$ cat src/rtl/ctrl_pipe_pkg.sv
`default_nettype none
// +----------------------------------------------------------------------------+
// | ctrl_pipe_pkg : control-word field positions and chain-wide constants      |
// | Revision 1.0                                                               |
// +----------------------------------------------------------------------------+
package ctrl_pipe_pkg;

   localparam int REGWRITE_BIT = 0;
   localparam int MEMWRITE_BIT = 1;
   localparam int MEMTOREG_BIT = 2;
   localparam int ALUSRC_BIT   = 3;
   localparam int ALUCTRL_LSB  = 4;
   localparam int ALUCTRL_MSB  = 7;

   // All-zero word means no register or memory write downstream.
   localparam logic [7:0] CTRL_NOP = 8'h00;

   localparam int STAGES_MAX = 8;

endpackage
`default_nettype wire

$ cat src/rtl/ctrl_pipe_stage.sv
`default_nettype none
// +----------------------------------------------------------------------------+
// | ctrl_pipe_stage : one {valid, ctrl} register, flush > hold > drain > load  |
// | Revision 1.0                                                               |
// +----------------------------------------------------------------------------+
module ctrl_pipe_stage
   import ctrl_pipe_pkg::*;
#(
   parameter int                CTRL_W   = 8,
   parameter logic [CTRL_W-1:0] NOP_CTRL = CTRL_W'(CTRL_NOP)
) (
   input  logic              clk,
   input  logic              reset,
   input  logic              flush,
   input  logic              hold,
   input  logic              drain,
   input  logic              up_valid,
   input  logic [CTRL_W-1:0] up_ctrl,
   output logic              valid,
   output logic [CTRL_W-1:0] ctrl
);

   always_ff @(posedge clk or negedge reset) begin
      if (!reset) begin
         valid <= 1'b0;
         ctrl  <= NOP_CTRL;
      end else if (flush) begin
         valid <= 1'b0;
         ctrl  <= NOP_CTRL;
      end else if (!hold) begin
         if (drain) begin
            valid <= 1'b0;
            ctrl  <= NOP_CTRL;
         end else begin
            // Invalid upstream words are normalised so bubbles always carry NOP.
            valid <= up_valid;
            ctrl  <= up_valid ? up_ctrl : NOP_CTRL;
         end
      end
   end

endmodule
`default_nettype wire

$ cat src/rtl/ctrl_pipe_chain.sv
`default_nettype none
// +----------------------------------------------------------------------------+
// | ctrl_pipe_chain : STAGES-deep control-word pipe with stall/flush/bubbles;  |
// | CTRL_PIPE_PERF_CNT_EN adds stall-cycle and bubble counters.  Revision 1.0  |
// +----------------------------------------------------------------------------+
module ctrl_pipe_chain
   import ctrl_pipe_pkg::*;
#(
   parameter int                STAGES   = 3,
   parameter int                CTRL_W   = 8,
   parameter logic [CTRL_W-1:0] NOP_CTRL = CTRL_W'(CTRL_NOP),
   parameter int                CNT_W    = 16
) (
   input  logic                     clk,
   input  logic                     reset,
   input  logic [CTRL_W-1:0]        ctrl_in,
   input  logic                     valid_in,
   input  logic [STAGES-1:0]        stall,
   input  logic [STAGES-1:0]        flush,
   output logic                     in_ready,
   output logic [STAGES*CTRL_W-1:0] stage_ctrl,
   output logic [STAGES-1:0]        stage_valid,
   output logic [CNT_W-1:0]         stall_cycles,
   output logic [CNT_W-1:0]         bubble_count
);

   if (STAGES < 1 || STAGES > STAGES_MAX) begin : g_bad_stages
      $error("ctrl_pipe_chain: STAGES out of range");
   end

   logic [STAGES-1:0] hold;
   logic [STAGES-1:0] bubble_evt;

   // A stall anywhere downstream freezes every earlier stage.
   always_comb begin
      logic acc;
      acc  = 1'b0;
      hold = '0;
      for (int i = STAGES - 1; i >= 0; i--) begin
         acc     = acc | stall[i];
         hold[i] = acc;
      end
   end

   assign in_ready = ~hold[0] | ~reset;

   for (genvar i = 0; i < STAGES; i++) begin : g_stage
      logic              up_valid;
      logic [CTRL_W-1:0] up_ctrl;
      logic              drain;

      if (i == 0) begin : g_head
         assign up_valid = valid_in;
         assign up_ctrl  = ctrl_in;
         assign drain    = 1'b0;
      end else begin : g_body
         assign up_valid = stage_valid[i-1];
         assign up_ctrl  = stage_ctrl[(i-1)*CTRL_W +: CTRL_W];
         assign drain    = hold[i-1];
      end

      assign bubble_evt[i] = drain & ~hold[i] & ~flush[i] & up_valid;

      ctrl_pipe_stage #(
         .CTRL_W   (CTRL_W),
         .NOP_CTRL (NOP_CTRL)
      ) u_stage (
         .clk      (clk),
         .reset    (reset),
         .flush    (flush[i]),
         .hold     (hold[i]),
         .drain    (drain),
         .up_valid (up_valid),
         .up_ctrl  (up_ctrl),
         .valid    (stage_valid[i]),
         .ctrl     (stage_ctrl[i*CTRL_W +: CTRL_W])
      );
   end

`ifdef CTRL_PIPE_PERF_CNT_EN
   logic [CNT_W-1:0] stall_cnt;
   logic [CNT_W-1:0] bubble_cnt;

   always_ff @(posedge clk or negedge reset) begin
      if (!reset) begin
         stall_cnt  <= '0;
         bubble_cnt <= '0;
      end else begin
         if (hold[0] && stall_cnt != '1)
            stall_cnt <= stall_cnt + CNT_W'(1);
         if (|bubble_evt && bubble_cnt != '1)
            bubble_cnt <= bubble_cnt + CNT_W'(1);
      end
   end

   assign stall_cycles = stall_cnt;
   assign bubble_count = bubble_cnt;
`else
   logic unused_evt;
   assign unused_evt   = ^bubble_evt;
   assign stall_cycles = '0;
   assign bubble_count = '0;
`endif

endmodule
`default_nettype wire

$ cat config.mk
export PLATFORM = asap7
export DESIGN_NAME = ctrl_pipe_chain
export DESIGN_NICKNAME = d
export VERILOG_FILES = /design/src/rtl/ctrl_pipe_pkg.sv /design/src/rtl/ctrl_pipe_stage.sv /design/src/rtl/ctrl_pipe_chain.sv
export SDC_FILE = /design/constraint.sdc
export NUM_CORES = 1
export LEC_CHECK = 0
export ABC_AREA = 1
export BUFFER_PORTS_ARGS = -buffer_cell BUFx4_ASAP7_75t_R
export CORE_UTILIZATION = 50
export CORNER = TC
export CTS_CLUSTER_DIAMETER = 25
export DETAILED_ROUTE_END_ITERATION = 8
export GPL_ROUTABILITY_DRIVEN = 0
export GPL_TIMING_DRIVEN = 0
export PLACE_DENSITY = 0.89
export SLEW_MARGIN = 15
export SYNTH_ARGS = -nofsm -noshare
export SYNTH_HDL_FRONTEND = slang
export SYNTH_SLANG_ARGS = --single-unit
$ cat constraint.sdc
# times in ps, capacitances in fF
create_clock -name clk -period 233 [get_ports clk]
set_input_delay 23.3 -clock clk [delete_from_list [all_inputs] [get_ports clk]]
set_output_delay 23.3 -clock clk [all_outputs]
set_load 2 [all_outputs]
$ cat asap7_excerpts/config.mk
# From asap7/config.mk (excerpt)
# The design's config.mk overrides what is set with ?=.
export DONT_USE_CELLS          = *x1p*_ASAP7* *xp*_ASAP7*
export DONT_USE_CELLS          += SDF* ICG*
export PLACE_DENSITY ?= 0.60
export MIN_ROUTING_LAYER       ?= M2
export MIN_CLK_ROUTING_LAYER   ?= M4
export MAX_ROUTING_LAYER       ?= M7
$ cat asap7_excerpts/tech.lef
# From asap7/lef/asap7_tech_1x_201209.lef (excerpt)
LAYER M2
  TYPE ROUTING ;
  DIRECTION HORIZONTAL ;
  WIDTH 0.018 ;
  PITCH 0.045 0.036 ;
END M2
LAYER M3
  TYPE ROUTING ;
  DIRECTION VERTICAL ;
  PITCH 0.036 ;
  WIDTH 0.018 ;
END M3
LAYER M4
  TYPE ROUTING ;
  DIRECTION HORIZONTAL ;
  PITCH 0.048 ;
  WIDTH 0.024 ;
END M4
LAYER M5
  TYPE ROUTING ;
  DIRECTION VERTICAL ;
  PITCH 0.048 ;
  WIDTH 0.024 ;
END M5
LAYER M6
  TYPE ROUTING ;
  DIRECTION HORIZONTAL ;
  PITCH 0.064 ;
  WIDTH 0.032 ;
END M6
LAYER M7
  TYPE ROUTING ;
  DIRECTION VERTICAL ;
  PITCH 0.064 ;
  WIDTH 0.032 ;
  TYPE ROUTING ;
  DIRECTION VERTICAL ;
END M7
# From asap7/lef/asap7sc7p5t_28_R_1x_220121a.lef (excerpt)
SITE asap7sc7p5t
  CLASS CORE ;
  SIZE 0.054 BY 0.270 ;
END asap7sc7p5t
$ cat asap7_excerpts/setRC.tcl
# From asap7/setRC.tcl (excerpt)
# kohm/um and fF/um, for estimates until the routed wires are extracted.
set_layer_rc -layer M2 -resistance 4.62311E-02 -capacitance 1.84542E-01
set_layer_rc -layer M3 -resistance 3.63251E-02 -capacitance 1.53955E-01
set_layer_rc -layer M4 -resistance 2.03083E-02 -capacitance 1.89434E-01
set_layer_rc -layer M5 -resistance 1.93005E-02 -capacitance 1.71593E-01
set_layer_rc -layer M6 -resistance 1.18619E-02 -capacitance 1.76146E-01
set_layer_rc -layer M7 -resistance 1.25311E-02 -capacitance 1.47030E-01
set_wire_rc -signal -resistance 3.23151E-02 -capacitance 1.73323E-01
set_wire_rc -clock -resistance 5.13971E-02 -capacitance 1.44549E-01
$ cat asap7_excerpts/cells.lib
/* Excerpt of the cell library that the flow read, with its values unchanged. It holds, for a
   selection of cell families, the type with the most instances after synthesis (run 1). It also
   covers part of the worst setup path after layout (run 1). Some of that path's arcs have their
   delay table, with only the index points near the path's slews and loads. Units and nominal
   conditions, the same in each file, are given once. Other cells, attributes and tables are
   omitted. */
/* asap7/lib/NLDM/asap7sc7p5t_INVBUF_RVT_TT_nldm_220122.lib.gz */
library (asap7sc7p5t_INVBUF_RVT_TT_nldm_211120) {
  delay_model : table_lookup;
  capacitive_load_unit (1,ff);
  leakage_power_unit : "1pW";
  time_unit : "1ps";
  voltage_unit : "1V";
  input_threshold_pct_fall : 50;
  input_threshold_pct_rise : 50;
  nom_temperature : 25;
  nom_voltage : 0.7;
  output_threshold_pct_fall : 50;
  output_threshold_pct_rise : 50;
  slew_lower_threshold_pct_fall : 10;
  slew_lower_threshold_pct_rise : 10;
  slew_upper_threshold_pct_fall : 90;
  slew_upper_threshold_pct_rise : 90;
  operating_conditions (PVT_0P7V_25C) {
    process : 1;
    temperature : 25;
    voltage : 0.7;
  }
  lu_table_template (delay_template_7x7_x1) {
    variable_1 : input_net_transition;
    variable_2 : total_output_net_capacitance;
  }
  cell (BUFx2_ASAP7_75t_R) {
    area : 0.0729;
    leakage_power () {
      value : 136.426;
    }
    pin (Y) {
      direction : output;
      function : "A";
      timing () {
        related_pin : "A";
        timing_sense : positive_unate;
        timing_type : combinational;
        cell_rise (delay_template_7x7_x1) {
          index_1 ("20, 40");
          index_2 ("1.44, 2.88, 5.76");
          values ( \
            "22.2077, 25.515, 31.5351", \
            "27.6291, 31.04, 37.1229" \
          );
        }
      }
    }
    pin (A) {
      direction : input;
      capacitance : 0.534279;
      rise_capacitance : 0.534279;
      fall_capacitance : 0.53423;
    }
  }
  cell (BUFx4_ASAP7_75t_R) {
    area : 0.10206;
    pin (Y) {
      direction : output;
      function : "A";
      timing () {
        related_pin : "A";
        timing_sense : positive_unate;
        timing_type : combinational;
        cell_rise (delay_template_7x7_x1) {
          index_1 ("5, 10");
          index_2 ("2.88, 5.76");
          values ( \
            "23.7587, 27.5835", \
            "25.4088, 29.4016" \
          );
        }
      }
    }
    pin (A) {
      direction : input;
      capacitance : 0.538751;
      rise_capacitance : 0.538751;
      fall_capacitance : 0.538594;
    }
  }
  cell (INVx1_ASAP7_75t_R) {
    area : 0.04374;
    leakage_power () {
      value : 51.1588;
    }
    pin (Y) {
      direction : output;
      function : "!A";
      timing () {
        related_pin : "A";
        timing_sense : negative_unate;
        timing_type : combinational;
        cell_rise (delay_template_7x7_x1) {
          index_1 ("10, 20, 40");
          index_2 ("1.44, 2.88, 5.76, 11.52");
          values ( \
            "11.6159, 17.3129, 28.738, 51.4415", \
            "15.2686, 21.1646, 32.4575, 55.0418", \
            "20.6986, 28.2361, 39.9619, 62.513" \
          );
        }
      }
    }
    pin (A) {
      direction : input;
      capacitance : 0.619928;
      rise_capacitance : 0.619928;
      fall_capacitance : 0.619647;
    }
  }
}
/* asap7/lib/NLDM/asap7sc7p5t_OA_RVT_TT_nldm_211120.lib.gz */
library (asap7sc7p5t_OA_RVT_TT_nldm_211120) {
  cell (OAI21x1_ASAP7_75t_R) {
    area : 0.11664;
    leakage_power () {
      value : 140.085;
    }
    pin (Y) {
      direction : output;
      function : "(!A1 * !A2) + (!B)";
    }
    pin (A1) {
      direction : input;
      capacitance : 1.1124;
      rise_capacitance : 1.1124;
      fall_capacitance : 1.09705;
    }
    pin (A2) {
      direction : input;
      capacitance : 0.952497;
      rise_capacitance : 0.952497;
      fall_capacitance : 0.952422;
    }
    pin (B) {
      direction : input;
      capacitance : 1.25069;
      rise_capacitance : 1.24855;
      fall_capacitance : 1.25069;
    }
  }
}
/* asap7/lib/NLDM/asap7sc7p5t_SEQ_RVT_TT_nldm_220123.lib */
library (asap7sc7p5t_SEQ_RVT_TT_nldm_220123) {
  lu_table_template (delay_template_7x7) {
    variable_1 : input_net_transition;
    variable_2 : total_output_net_capacitance;
  }
  cell (DFFASRHQNx1_ASAP7_75t_R) {
    area : 0.37908;
    leakage_power () {
      value : 288.555;
    }
    pin (QN) {
      direction : output;
      function : "IQN";
      timing () {
        related_pin : "CLK";
        timing_sense : non_unate;
        timing_type : rising_edge;
        cell_fall (delay_template_7x7) {
          index_1 ("20, 40, 80");
          index_2 ("0.72, 1.44, 2.88");
          values ( \
            "57.3852, 63.2169, 72.3062", \
            "63.0432, 68.8819, 77.9739", \
            "71.2421, 77.1001, 86.1947" \
          );
        }
      }
    }
    pin (CLK) {
      direction : input;
      capacitance : 0.462899;
      rise_capacitance : 0.462899;
      fall_capacitance : 0.461096;
    }
    pin (D) {
      direction : input;
      capacitance : 0.561679;
      rise_capacitance : 0.561679;
      fall_capacitance : 0.558755;
    }
    pin (RESETN) {
      direction : input;
      capacitance : 0.73979;
      rise_capacitance : 0.73979;
      fall_capacitance : 0.737324;
    }
    pin (SETN) {
      direction : input;
      capacitance : 1.07945;
      rise_capacitance : 1.07724;
      fall_capacitance : 1.07945;
    }
    ff (IQN,IQNN) {
      clear : "!SETN";
      clocked_on : "CLK";
      next_state : "!D";
      preset : "!RESETN";
    }
  }
}
/* asap7/lib/NLDM/asap7sc7p5t_SIMPLE_RVT_TT_nldm_211120.lib.gz */
library (asap7sc7p5t_SIMPLE_RVT_TT_nldm_211120) {
  cell (NAND2x1_ASAP7_75t_R) {
    area : 0.08748;
    leakage_power () {
      value : 91.2355;
    }
    pin (Y) {
      direction : output;
      function : "(!A) + (!B)";
    }
    pin (A) {
      direction : input;
      capacitance : 0.990183;
      rise_capacitance : 0.990183;
      fall_capacitance : 0.953971;
    }
    pin (B) {
      direction : input;
      capacitance : 0.990331;
      rise_capacitance : 0.988843;
      fall_capacitance : 0.990331;
    }
  }
}
* Word-level counts from Yosys, hierarchy flattened
Index checks and enable logic that the tools add are counted.
Widths: inputs -> output; s select.
** Storage, ports and cells
- Logic and storage cells :: 33
- Flip-flop bits (word level) :: 27
** Cells by class
- Muxes and demuxes :: 19
- Equal/unequal tests :: 3
- Bitwise operators :: 5
** Operators by type and width (count)
- $mux 8 :: 11
- $mux 1 :: 8
- $ne 2x2->1 const B :: 2
- $or 1x1->1 :: 3
- $ne 2x1->1 const B :: 1
- $not 1->1 :: 2

* Depth between registers and ports, before layout
Gate-level depths: netlist (run 1).
- Depth in word-level cells :: 5
- Gate-level depth with buffers :: 4
- Mapped depth without buffers :: 4

* By module
Synthesis (run 1) repeated with hierarchy kept, for this count alone.
** Second synthesis, totals
- Cells, all modules :: 193
- Area, all modules :: 23.153 um^2
** Modules (own cells, without submodules)
- ctrl_pipe_stage :: sequential area each 3.412 um^2, times used 3, cells each 51, area each 6.721 um^2
- ctrl_pipe_chain :: sequential area each 0.000 um^2, times used 1, cells each 40, area each 2.989 um^2

* Least setup slack after synthesis (run 1)
OpenSTA, ideal clock, no wires.
- Path type :: register to register
- Start point :: register g_stage[1].u_stage.valid
- End point :: register g_stage[2].u_stage.valid
- Cell stages (with the launch flop) :: 4
- Path buffers :: 0
- Data required time :: 205.3 ps
- Period minus slack after synthesis :: 158.0 ps
- Slack :: 75.0 ps
- Data arrival time :: 130.3 ps
- Cells stage by stage :: DFFASRHQNx1 NOR2x1 NAND2x1 NAND2x1
** On the way
- Word-level cells in the longest chain between the ends :: 3
** RTL lines
- from (decl) :: line ctrl_pipe_stage.sv:19 : output logic valid,
- from (signal assigned) :: line ctrl_pipe_stage.sv:36 : valid <= up_valid;
- $mux 1 :: line ctrl_pipe_stage.sv:31 : if (drain) begin
- $mux 1 :: line ctrl_pipe_stage.sv:30 : end else if (!hold) begin
- $mux 1 :: line ctrl_pipe_stage.sv:27 : end else if (flush) begin
- to (signal assigned) :: line ctrl_pipe_stage.sv:36
- to (decl) :: line ctrl_pipe_stage.sv:19
Every way passes these cells. The select of a mux whose other input is x is not followed.
A chain may end at the register's enable or synchronous reset.

* Worst setup path after layout (run 1)
- Start point :: register g_stage[0].u_stage.valid
- End point :: output stage_valid[0]
** RTL lines
- from (decl) :: line ctrl_pipe_stage.sv:19
- from (signal assigned) :: line ctrl_pipe_stage.sv:36
- to (decl) :: line ctrl_pipe_chain.sv:22 : output logic [STAGES-1:0] stage_valid,
No word-level cell between the ends.

* Use of the excerpt's cells after synthesis (run 1)
** Cells by type
- NAND2x1 :: count 38, total area 3.324 um^2
- BUFx2 :: count 36, total area 2.624 um^2
- INVx1 :: count 32, total area 1.400 um^2
- DFFASRHQNx1 :: count 27, total area 10.235 um^2
- OAI21x1 :: count 17, total area 1.983 um^2
- other types (10) :: count 27, total area 3.208 um^2
- total :: count 177, total area 22.774 um^2

* Slew, load and delay along the final worst setup path (run 1)
With extracted wires. A load is pins plus wire; the timer also models wire resistance, so a delay can differ from the table's value at that load.
** Launch
- Path type :: register to output
- Clock arrival at the launching flip-flop :: 50.5 ps
** Arcs
- DFFASRHQNx1 :: timing arc CLK->QN, transitions rise->fall, wire delay to the input 0.0 ps, slew at the input 42.6 ps, output load 0.68 fF, arc delay 63.3 ps
- INVx1 :: timing arc A->Y, transitions fall->rise, wire delay to the input 0.1 ps, slew at the input 20.4 ps, output load 3.74 fF, arc delay 24.5 ps
- BUFx2 :: timing arc A->Y, transitions rise->rise, wire delay to the input 0.3 ps, slew at the input 37.6 ps, output load 0.67 fF, arc delay 25.1 ps
- BUFx4 :: timing arc A->Y, transitions rise->rise, wire delay to the input 0.1 ps, slew at the input 8.4 ps, output load 2.32 fF, arc delay 24.1 ps
** End of the path
- Data arrival time :: 188.1 ps
- Data required time :: 209.7 ps
- Slack :: 21.6 ps

==> impl_metrics.env, run 1 <==
export IMPL_critical_path_buf_inv_count=3
export IMPL_synth_avg_cell_area_um2=0.129
export IMPL_ff_latch_area_um2=10.2
export IMPL_worstHoldPathType="primary input to flip-flop"
export IMPL_tightest_slew_ps=123
export IMPL_vias=1585
export IMPL_grt_usage_pct=7.08
export IMPL_drt_initial_drc_count=27
export IMPL_vdd_drop_max_mv=2.09
export IMPL_fin_nets=311
export IMPL_power_share_switching_pct=38.4
export IMPL_fill_cells=253
export IMPL_r2r_cells=3
export IMPL_io_pins=77
export IMPL_p_switching_w=0.0000705
export IMPL_relSlewSlack_pct=61.7
export IMPL_synthCells=177
export IMPL_slowest_stage="DFFASRHQNx1"
export IMPL_worst_setup_path_type="flip-flop to output port"
export IMPL_row_count=24
export IMPL_hold_viol_final=0
export IMPL_pwr_share_clk_pct=30.9
export IMPL_numClockSinks=27
export IMPL_die_area_um2=76.5
export IMPL_fin_ws_ps=21.6
export IMPL_syn2layout_area_growth_pct=41.5
export IMPL_synth_area_top_cells="DFFASRHQNx1, NAND2x1, BUFx2"
export IMPL_clock_latency_ps=50
export IMPL_clk_pin_slew_ps=43
export IMPL_rsz0062_at_grt="false"
export IMPL_grt_max_degree=28
export IMPL_cpLargestDelayFamily="buffers and inverters"
export IMPL_core_area_um2=43.4
export IMPL_ys_seq_area_share_pct=44.9
export IMPL_cts_resized=0
export IMPL_tns_ps=0
export IMPL_holdBufCountCts=12
export IMPL_skew_ps=4.40
export IMPL_maxCapViolations=0
export IMPL_slew_viol_final=0
export IMPL_yosysTopAreaCellShare_pct=44.9
export IMPL_cts_root_buf="BUFx2"
export IMPL_path_cells="INVx1 -> BUFx2 -> BUFx4"
export IMPL_p_leak_nw=26.5
export IMPL_final_cell_mix="BUFx2, BUFx4, NAND2x1"
export IMPL_cts_setup_buffers=0
export IMPL_place_ws_ps=49.0
export IMPL_layout_min_cycle_time_ps=211
export IMPL_clock_path_buffers=2
export IMPL_slowest_delay_ps=63
export IMPL_routed_wl_um=416
export IMPL_htreeDepth=1
export IMPL_internal_power_w=0.000113
export IMPL_cts_tree="built"
export IMPL_drtAntennaViolNets=0
export IMPL_portBuffers=43
export IMPL_detail_route_wl_per_cell_um=1.22
export IMPL_fp_dieH_um=8.75
export IMPL_status="finished clean"
export IMPL_synth_top_area_cell="DFFASRHQNx1"
export IMPL_p_per_area_nw_per_um2=5700
export IMPL_fmax_ghz=4.73
export IMPL_grt_pass1_vias=1629
export IMPL_n_antenna_cell=0
export IMPL_crit_fanout=3
export IMPL_drive_gt1_share_pct=33.4
export IMPL_seqPwrFrac_pct=41.1
export IMPL_critical_path_required_ps=210
export IMPL_finalSetupViolCount=0
export IMPL_crit_cells=3
export IMPL_period_share_pct=90.7
export IMPL_crit_path_end_kind="output port"
export IMPL_dp_hpwl_um=345
export IMPL_synthDistinctLibCells=15
export IMPL_synth_area_um2=22.8
export IMPL_ys_ff_latch=27
export IMPL_drtPass1Iterations=3
export IMPL_start_kind="flip-flop"
export IMPL_cp_arrival_ps=188
export IMPL_synth_warnings=1
export IMPL_drc=0
export IMPL_final_common_cell="BUFx2"
export IMPL_multiInputGateArea_um2=8.43
export IMPL_cts_made_buffers=3
export IMPL_whs_path_depth=3
export IMPL_gr_total_overflow=0
export IMPL_die_width_um=8.75
export IMPL_drt_vias_per_instance=4.65
export IMPL_combPwrFrac_pct=28.0
export IMPL_start_util_pct=52.5
export IMPL_grt_pass1_wl_um=693
-- layout make-up --
class                      instances  share of cell area, %
sequential                        27                   31.8
multi-input combinational         80                   26.2
timing repair buffer              55                   16.3
buffer                            36                   8.14
tie                               59                   8.01
inverter                          32                   4.34
tap                               48                   4.34
clock buffer                       4                  0.905
-- cells by family after synthesis --
logic type | share of synthesized area, %
buffers and inverters | 17.7
other | 0.384
AOI/OAI and AO/OA | 9.60
and+or+nand+nor | 27.4
DFF | 44.9
-- worst reg2reg max path: cells and delay by family (launching register included) --
family | cells | stage delay, ps
flops | 1 | 71
simple gates | 3 | 80
-- registers in the layout, indices dropped and copies added, names as in the netlist --
signal and flops:
g_stage.u_stage.ctrl 24, g_stage.u_stage.valid 3
-- synth_stat cells (all sizes together) --
library cell	n
INV	32
BUF	36
NAND3	8
AO21	1
DFFASRHQN	27
OR3	9
NOR2	4
NAND2	39
TIELO	1
OAI21	17
AOI21	1
NOR3	1
TIEHI	1
-- path summary, 6_finish.rpt --
kind | slack [ps] | to | start
setup / recovery | 22 | stage_valid[0] | g_stage[0].u_stage.valid$_DFFE_PN0P_
min in group asynchronous | 17 | g_stage[0].u_stage.ctrl[2]$_DFFE_PN0P_ | reset
max in group asynchronous | 180 | g_stage[2].u_stage.ctrl[1]$_DFFE_PN0P_ | reset
setup reg to reg | 68 | g_stage[2].u_stage.valid$_DFFE_PN0P_ | g_stage[1].u_stage.valid$_DFFE_PN0P_
hold reg to reg | 52 | g_stage[2].u_stage.ctrl[5]$_DFFE_PN0P_ | g_stage[1].u_stage.ctrl[5]$_DFFE_PN0P_
hold / removal | 2 | g_stage[2].u_stage.valid$_DFFE_PN0P_ | flush[2]
-- through the flow --
stage	instance area [um^2]	hold WS, ps	std cells	total power (W)	utilization, %
global route	32.2	2.23	341	0.000191	74.3
CTS	32.2	2.39	341	0.000183	74.3
floorplan	25.3	2.14	234	0.000110	-
finish	32.2	2.33	341	0.000184	74.3
global placement	31.1	38.0	325	0.000125	71.6
detailed placement	31.1	38.4	325	0.000126	71.6
-- layer usage --
layer	up-vias	GRT usage [%]	wire length (um)
M7	-	0	0
M6	0	0	0
M5	0	2.75	24
M4	40	3.86	47
M3	100	15.5	210
M2	776	12.4	134
M1	669	-	-
-- power groups by stage --
stage          registers (W)  logic (W)  clock network, W
6_report           0.0000754  0.0000514         0.0000568
5_1_grt            0.0000754  0.0000543         0.0000618
4_1_cts            0.0000754  0.0000506         0.0000573
3_3_place_gp       0.0000784  0.0000470                 0
3_5_place_dp       0.0000785  0.0000472                 0
2_1_floorplan      0.0000784  0.0000319                 0
Note: power is estimated with default switching activity, not from simulation.
==> inputs of run 2 (changes only) <==
--- a/config.mk
+++ b/config.mk
@@ -14,3 +14,3 @@
 export GPL_ROUTABILITY_DRIVEN = 0
-export GPL_TIMING_DRIVEN = 0
+export GPL_TIMING_DRIVEN = 1
 export PLACE_DENSITY = 0.89
@@ -20 +20,2 @@
 export SYNTH_SLANG_ARGS = --single-unit
+export TNS_END_PERCENT = 100
--- a/constraint.sdc
+++ b/constraint.sdc
@@ -4,2 +4,2 @@
 set_output_delay 23.3 -clock clk [all_outputs]
-set_load 2 [all_outputs]
+set_load 0.5 [all_outputs]
==> run 2 against run 1 <==
Against the previous run: global-route usage down 0.34 points; maximum frequency is 8.7% higher; register-to-register slack worse by 3 ps; sequential power hardly changed; sequential cell count did not move; clock skew increased by 1.0 ps; clock power down 3%; routed wire length decreased by 5.0%; largest cell class unchanged; largest power group unchanged; highest routed layer unchanged.
==> impl_metrics.env, run 2 (same netlist as run 1, synthesis figures left out) <==
export IMPL_p_leak_nw=21.9
export IMPL_slew_viol_final=0
export IMPL_p_switching_w=0.0000609
export IMPL_crit_path_end_kind="output port"
export IMPL_vdd_drop_max_mv=1.98
export IMPL_cts_root_buf="BUFx2"
export IMPL_rsz0062_at_grt="false"
export IMPL_clock_path_buffers=2
export IMPL_postLayoutCellArea_um2=29.7
export IMPL_cp_arrival_ps=171
export IMPL_syn2layout_area_growth_pct=30.4
export IMPL_row_count=24
export IMPL_pwr_share_clk_pct=33.1
export IMPL_reg_top3="g_stage.u_stage.ctrl x24, g_stage.u_stage.valid x3"
export IMPL_relSlewSlack_pct=63.8
export IMPL_combPwrFrac_pct=21.7
export IMPL_dpl_cell_area_um2=28.5
export IMPL_dp_hpwl_um=322
export IMPL_grt_pass1_vias=1487
export IMPL_internal_power_w=0.000106
export IMPL_r2r_cells=3
export IMPL_status="finished clean"
export IMPL_final_cell_mix="BUFx4, NAND2x1, INVx1, TIELOx1"
export IMPL_slowest_delay_ps=73
export IMPL_drive_gt1_share_pct=24.4
export IMPL_core_area_um2=43.4
export IMPL_whs_path_depth=3
export IMPL_detail_route_wl_per_cell_um=1.29
export IMPL_io_pins=77
export IMPL_grt_pass1_wl_um=664
export IMPL_fmax_ghz=5.14
export IMPL_drt_vias_per_instance=4.91
export IMPL_cts_setup_buffers=0
export IMPL_crit_fanout=2
export IMPL_grt_usage_pct=6.73
export IMPL_gr_total_overflow=0
export IMPL_slowest_stage="DFFASRHQNx1"
export IMPL_hold_viol_final=0
export IMPL_final_common_cell="BUFx4"
export IMPL_final_cells=306
export IMPL_multiInputGateArea_um2=8.43
export IMPL_largest_reg_flops=24
export IMPL_maxCapViolations=0
export IMPL_htreeDepth=1
export IMPL_worst_setup_path_type="flip-flop to output port"
export IMPL_numClockSinks=27
export IMPL_cts_tree="built"
export IMPL_drc=0
export IMPL_p_per_area_nw_per_um2=5610
export IMPL_clk_pin_slew_ps=42
export IMPL_top_register="g_stage.u_stage.ctrl"
export IMPL_fin_nets=276
export IMPL_die_width_um=8.75
export IMPL_period_share_pct=83.5
export IMPL_power_share_switching_pct=36.5
export IMPL_vias=1503
export IMPL_drtPass1Iterations=3
export IMPL_clock_latency_ps=50
export IMPL_layout_min_cycle_time_ps=195
export IMPL_final_util_pct=68.4
export IMPL_start_kind="flip-flop"
export IMPL_drtAntennaViolNets=0
export IMPL_critical_path_buf_inv_count=2
export IMPL_cpLargestDelayFamily="flip-flops"
export IMPL_drt_initial_drc_count=5
export IMPL_tns_ps=0
export IMPL_tightest_slew_ps=116
export IMPL_die_area_um2=76.5
export IMPL_skew_ps=5.42
export IMPL_fill_cells=245
export IMPL_wl_m2_um=131
export IMPL_critical_path_required_ps=210
export IMPL_portBuffers=44
export IMPL_routed_wl_um=395
export IMPL_n_antenna_cell=0
export IMPL_worstHoldPathType="primary input to flip-flop"
export IMPL_start_util_pct=52.5
export IMPL_wl_m3_um=185
export IMPL_fp_dieH_um=8.75
export IMPL_path_cells="INVx1 -> BUFx4"
export IMPL_dp_cells=290
export IMPL_cts_made_buffers=3
export IMPL_ff_latch_area_um2=10.2
export IMPL_grt_max_degree=28
export IMPL_seqPwrFrac_pct=45.2
export IMPL_dr_wl_m4_um=50
export IMPL_crit_cells=2
export IMPL_finalSetupViolCount=0
[run 2: changes by cell type in the layout (fill, tap and decap cells not counted), sizes merged]
cell | previous run | this run
BUF | 95 | 60
[run 2: power by group through the flow]
stage                     logic (W)  clock network, W  registers [W]
after floorplan           0.0000258                 0      0.0000784
after global placement    0.0000320                 0      0.0000784
after detailed placement  0.0000322                 0      0.0000784
after CTS                 0.0000356         0.0000564      0.0000754
after global routing      0.0000387         0.0000607      0.0000754
final                     0.0000362         0.0000552      0.0000754
[run 2: worst register-to-register path: stages, from the launching register on]
cell,delay (ps)
DFFASRHQNx1,72
NOR2x1,19
NAND2x1,35
OAI21x1,23
[run 2: path summary, 6_finish.rpt]
path                                                         from                                      to  slack [ps]
setup / recovery           g_stage[1].u_stage.ctrl[1]$_DFFE_PN0P_                           stage_ctrl[9]          38
hold / removal                                           flush[2]    g_stage[2].u_stage.valid$_DFFE_PN0P_           3
setup reg to reg             g_stage[1].u_stage.valid$_DFFE_PN0P_  g_stage[2].u_stage.ctrl[4]$_DFFE_PN0P_          64
hold reg to reg            g_stage[1].u_stage.ctrl[3]$_DFFE_PN0P_  g_stage[2].u_stage.ctrl[3]$_DFFE_PN0P_          51
max in group asynchronous                                   reset  g_stage[2].u_stage.ctrl[4]$_DFFE_PN0P_         181
min in group asynchronous                                   reset  g_stage[0].u_stage.ctrl[2]$_DFFE_PN0P_          20
[run 2: final cells by class]
class | count | area share, %
inverter | 32 | 4.71
multi-input combinational | 80 | 28.4
sequential | 27 | 34.5
timing repair buffer | 56 | 18.1
tie | 59 | 8.69
tap | 48 | 4.71
clock buffer | 4 | 0.982
[run 2: layer usage]
layer | track usage [%] | vias to the layer above | part of all wire [%]
M3 | 13.3 | 114 | 47
M5 | 2.86 | 0 | 6.8
M7 | 0 | - | 0
M1 | - | 600 | -
M6 | 0 | 0 | 0
M4 | 3.81 | 40 | 13
M2 | 13.1 | 749 | 33
[run 2: what timing repair did]
action	4_1_cts	5_1_grt
hold buffers	12	0
endpoints found under the hold margin	36	0
endpoints found under the setup margin	0	0
resized for setup	0	0
[run 2: through the flow]
step	total power [W]	setup slack [ps]	hold WS (ps)
after floorplan	0.000104	75.0	2.14
after global placement	0.000110	51.5	37.0
after detailed placement	0.000111	51.5	37.5
after CTS	0.000167	37.5	2.07
after global routing	0.000175	30.3	1.50
final	0.000167	38.4	2.87
==> inputs of run 3 (changes only) <==
CORE_UTILIZATION = 49   (was 50)
PLACE_DENSITY = 0.87   (was 0.89)
clock period = 195 ps   (was 233 ps; I/O delays follow)
==> run 3 against run 2 <==
Against the previous run: via count increased by 3.3%; sequential cell count unchanged; register-to-register slack got worse by 54 ps; clock power increased by 56%; critical path depth unchanged.
==> impl_metrics.env, run 3 (same netlist as run 1, synthesis figures left out) <==
export IMPL_grt_usage_pct=6.82
export IMPL_cpLargestDelayFamily="flip-flops"
export IMPL_final_common_cell="BUFx4"
export IMPL_rr_startpoint="g_stage[1].u_stage.valid$_DFFE_PN0P_"
export IMPL_n_antenna_cell=0
export IMPL_ff_latch_area_um2=10.2
export IMPL_grt_max_degree=28
export IMPL_fin_nets=285
export IMPL_hold_viol_final=0
export IMPL_relSlewSlack_pct=67.4
export IMPL_critical_path_buf_inv_count=2
export IMPL_gr_total_overflow=0
export IMPL_path_cells="INVx1 -> BUFx4"
export IMPL_final_util_pct=70.2
export IMPL_clock_path_buffers=2
export IMPL_drt_initial_drc_count=18
export IMPL_fill_cells=254
export IMPL_r2r_slack_ps=10
export IMPL_skew_ps=4.98
export IMPL_place_ws_ps=18.4
export IMPL_row_count=24
export IMPL_die_area_um2=77.7
export IMPL_top_register="g_stage.u_stage.ctrl"
export IMPL_drc=0
export IMPL_crit_path_end_kind="output port"
export IMPL_p_switching_w=0.0000766
export IMPL_cts_tree="built"
export IMPL_vdd_drop_max_mv=2.48
export IMPL_syn2layout_area_growth_pct=34.8
export IMPL_slew_viol_final=0
export IMPL_status="finished clean"
export IMPL_drtPass1Iterations=2
export IMPL_period_share_pct=96.9
export IMPL_drt_vias_per_instance=4.93
export IMPL_seqPwrFrac_pct=41.0
export IMPL_p_per_area_nw_per_um2=7160
export IMPL_internal_power_w=0.000143
export IMPL_tightest_slew_ps=104
export IMPL_crit_fanout=2
export IMPL_cp_arrival_ps=169
export IMPL_finalSetupViolCount=0
export IMPL_final_cell_mix="BUFx4, NAND2x1, TIELOx1"
export IMPL_detail_route_wl_per_cell_um=1.28
export IMPL_fin_ws_ps=6.11
export IMPL_reg_top3="g_stage.u_stage.ctrl x24, g_stage.u_stage.valid x3"
export IMPL_multiInputGateArea_um2=8.43
export IMPL_clock_latency_ps=52
export IMPL_maxCapViolations=0
export IMPL_fp_dieH_um=8.82
export IMPL_dp_hpwl_um=327
export IMPL_critical_path_required_ps=176
export IMPL_largest_reg_flops=24
export IMPL_numClockSinks=27
export IMPL_power_share_switching_pct=34.8
export IMPL_die_width_um=8.82
export IMPL_grt_pass1_vias=1545
export IMPL_clk_pin_slew_ps=46
export IMPL_slowest_delay_ps=70
export IMPL_slowest_stage="DFFASRHQNx1"
export IMPL_vias=1552
export IMPL_io_pins=77
export IMPL_cts_made_buffers=3
export IMPL_drtAntennaViolNets=0
export IMPL_core_area_um2=43.7
export IMPL_worstHoldPathType="primary input to async pin"
export IMPL_start_kind="flip-flop"
export IMPL_grt_pass1_wl_um=673
export IMPL_cts_root_buf="BUFx2"
export IMPL_fmax_ghz=5.29
export IMPL_portBuffers=44
export IMPL_p_leak_nw=24.1
export IMPL_worst_setup_path_type="flip-flop to output port"
export IMPL_htreeDepth=1
export IMPL_layout_min_cycle_time_ps=189
export IMPL_pwr_share_clk_pct=39.1
export IMPL_dpl_cell_area_um2=28.6
export IMPL_combPwrFrac_pct=19.9
export IMPL_start_util_pct=52.1
export IMPL_routed_wl_um=404
export IMPL_startpoint="g_stage[1].u_stage.ctrl[2]$_DFFE_PN0P_"
export IMPL_drive_gt1_share_pct=28.1
export IMPL_postLayoutCellArea_um2=30.7
[run 3: cell count changes in the layout (fill, tap and decap cells not counted), sizes merged]
cell  previous run  this run
BUF             60        69
[run 3: path summary, 6_finish.rpt]
kind | to | depth (start not counted)
max | stage_ctrl[10] | 2
min | g_stage[2].u_stage.ctrl[4]$_DFFE_PN0P_ | 3
max reg2reg | g_stage[2].u_stage.valid$_DFFE_PN0P_ | 4
min reg2reg | g_stage[2].u_stage.ctrl[5]$_DFFE_PN0P_ | 1
max in group asynchronous | g_stage[1].u_stage.ctrl[5]$_DFFE_PN0P_ | 3
min in group clk | g_stage[0].u_stage.ctrl[4]$_DFFE_PN0P_ | 4
[run 3: power by group through the flow]
stage               combinational (W)  sequential, W  clock [W]
global route                0.0000469      0.0000901  0.0000912
global placement            0.0000387      0.0000937          0
detailed placement          0.0000391      0.0000937          0
finish                      0.0000438      0.0000902  0.0000860
CTS                         0.0000431      0.0000901  0.0000866
floorplan                   0.0000308      0.0000937          0
[run 3: worst min-delay path: stages]
cell	delay, ps
BUFx2	13
BUFx4	23
BUFx3	42
[run 3: final cells by class]
cell class	count	share of cell area (%)
Sequential cell	27	33.3
Multi-Input combinational cell	80	27.4
Timing Repair Buffer	65	20.2
Tie cell	59	8.40
Inverter	32	4.70
Tap cell	48	4.56
Clock buffer	4	1.38
[run 3: timing repair]
action	4_1_cts	5_1_grt
hold buffers	12	0
endpoints found under the hold margin	45	0
gates resized for setup	0	6
setup buffers	0	8
setup endpoints to repair	0	12
[run 3: through the flow]
stage,instances,hold slack (ps),power (W),setup TNS [ps]
floorplan,234,-1.66,0.000125,0
global placement,291,40.9,0.000132,0
detailed placement,291,41.1,0.000133,0
CTS,307,5.04,0.000220,0
global route,315,3.63,0.000228,-2.02
finish,315,4.72,0.000220,0
[run 3: metal layers]
layer	global-route usage [%]	routed length, um	vias to the layer above
M4	2.93	44	47
M3	14.3	203	120
M6	0	0	0
M7	0	0	-
M5	3.29	25	0
M2	12.8	129	768
M1	-	-	617
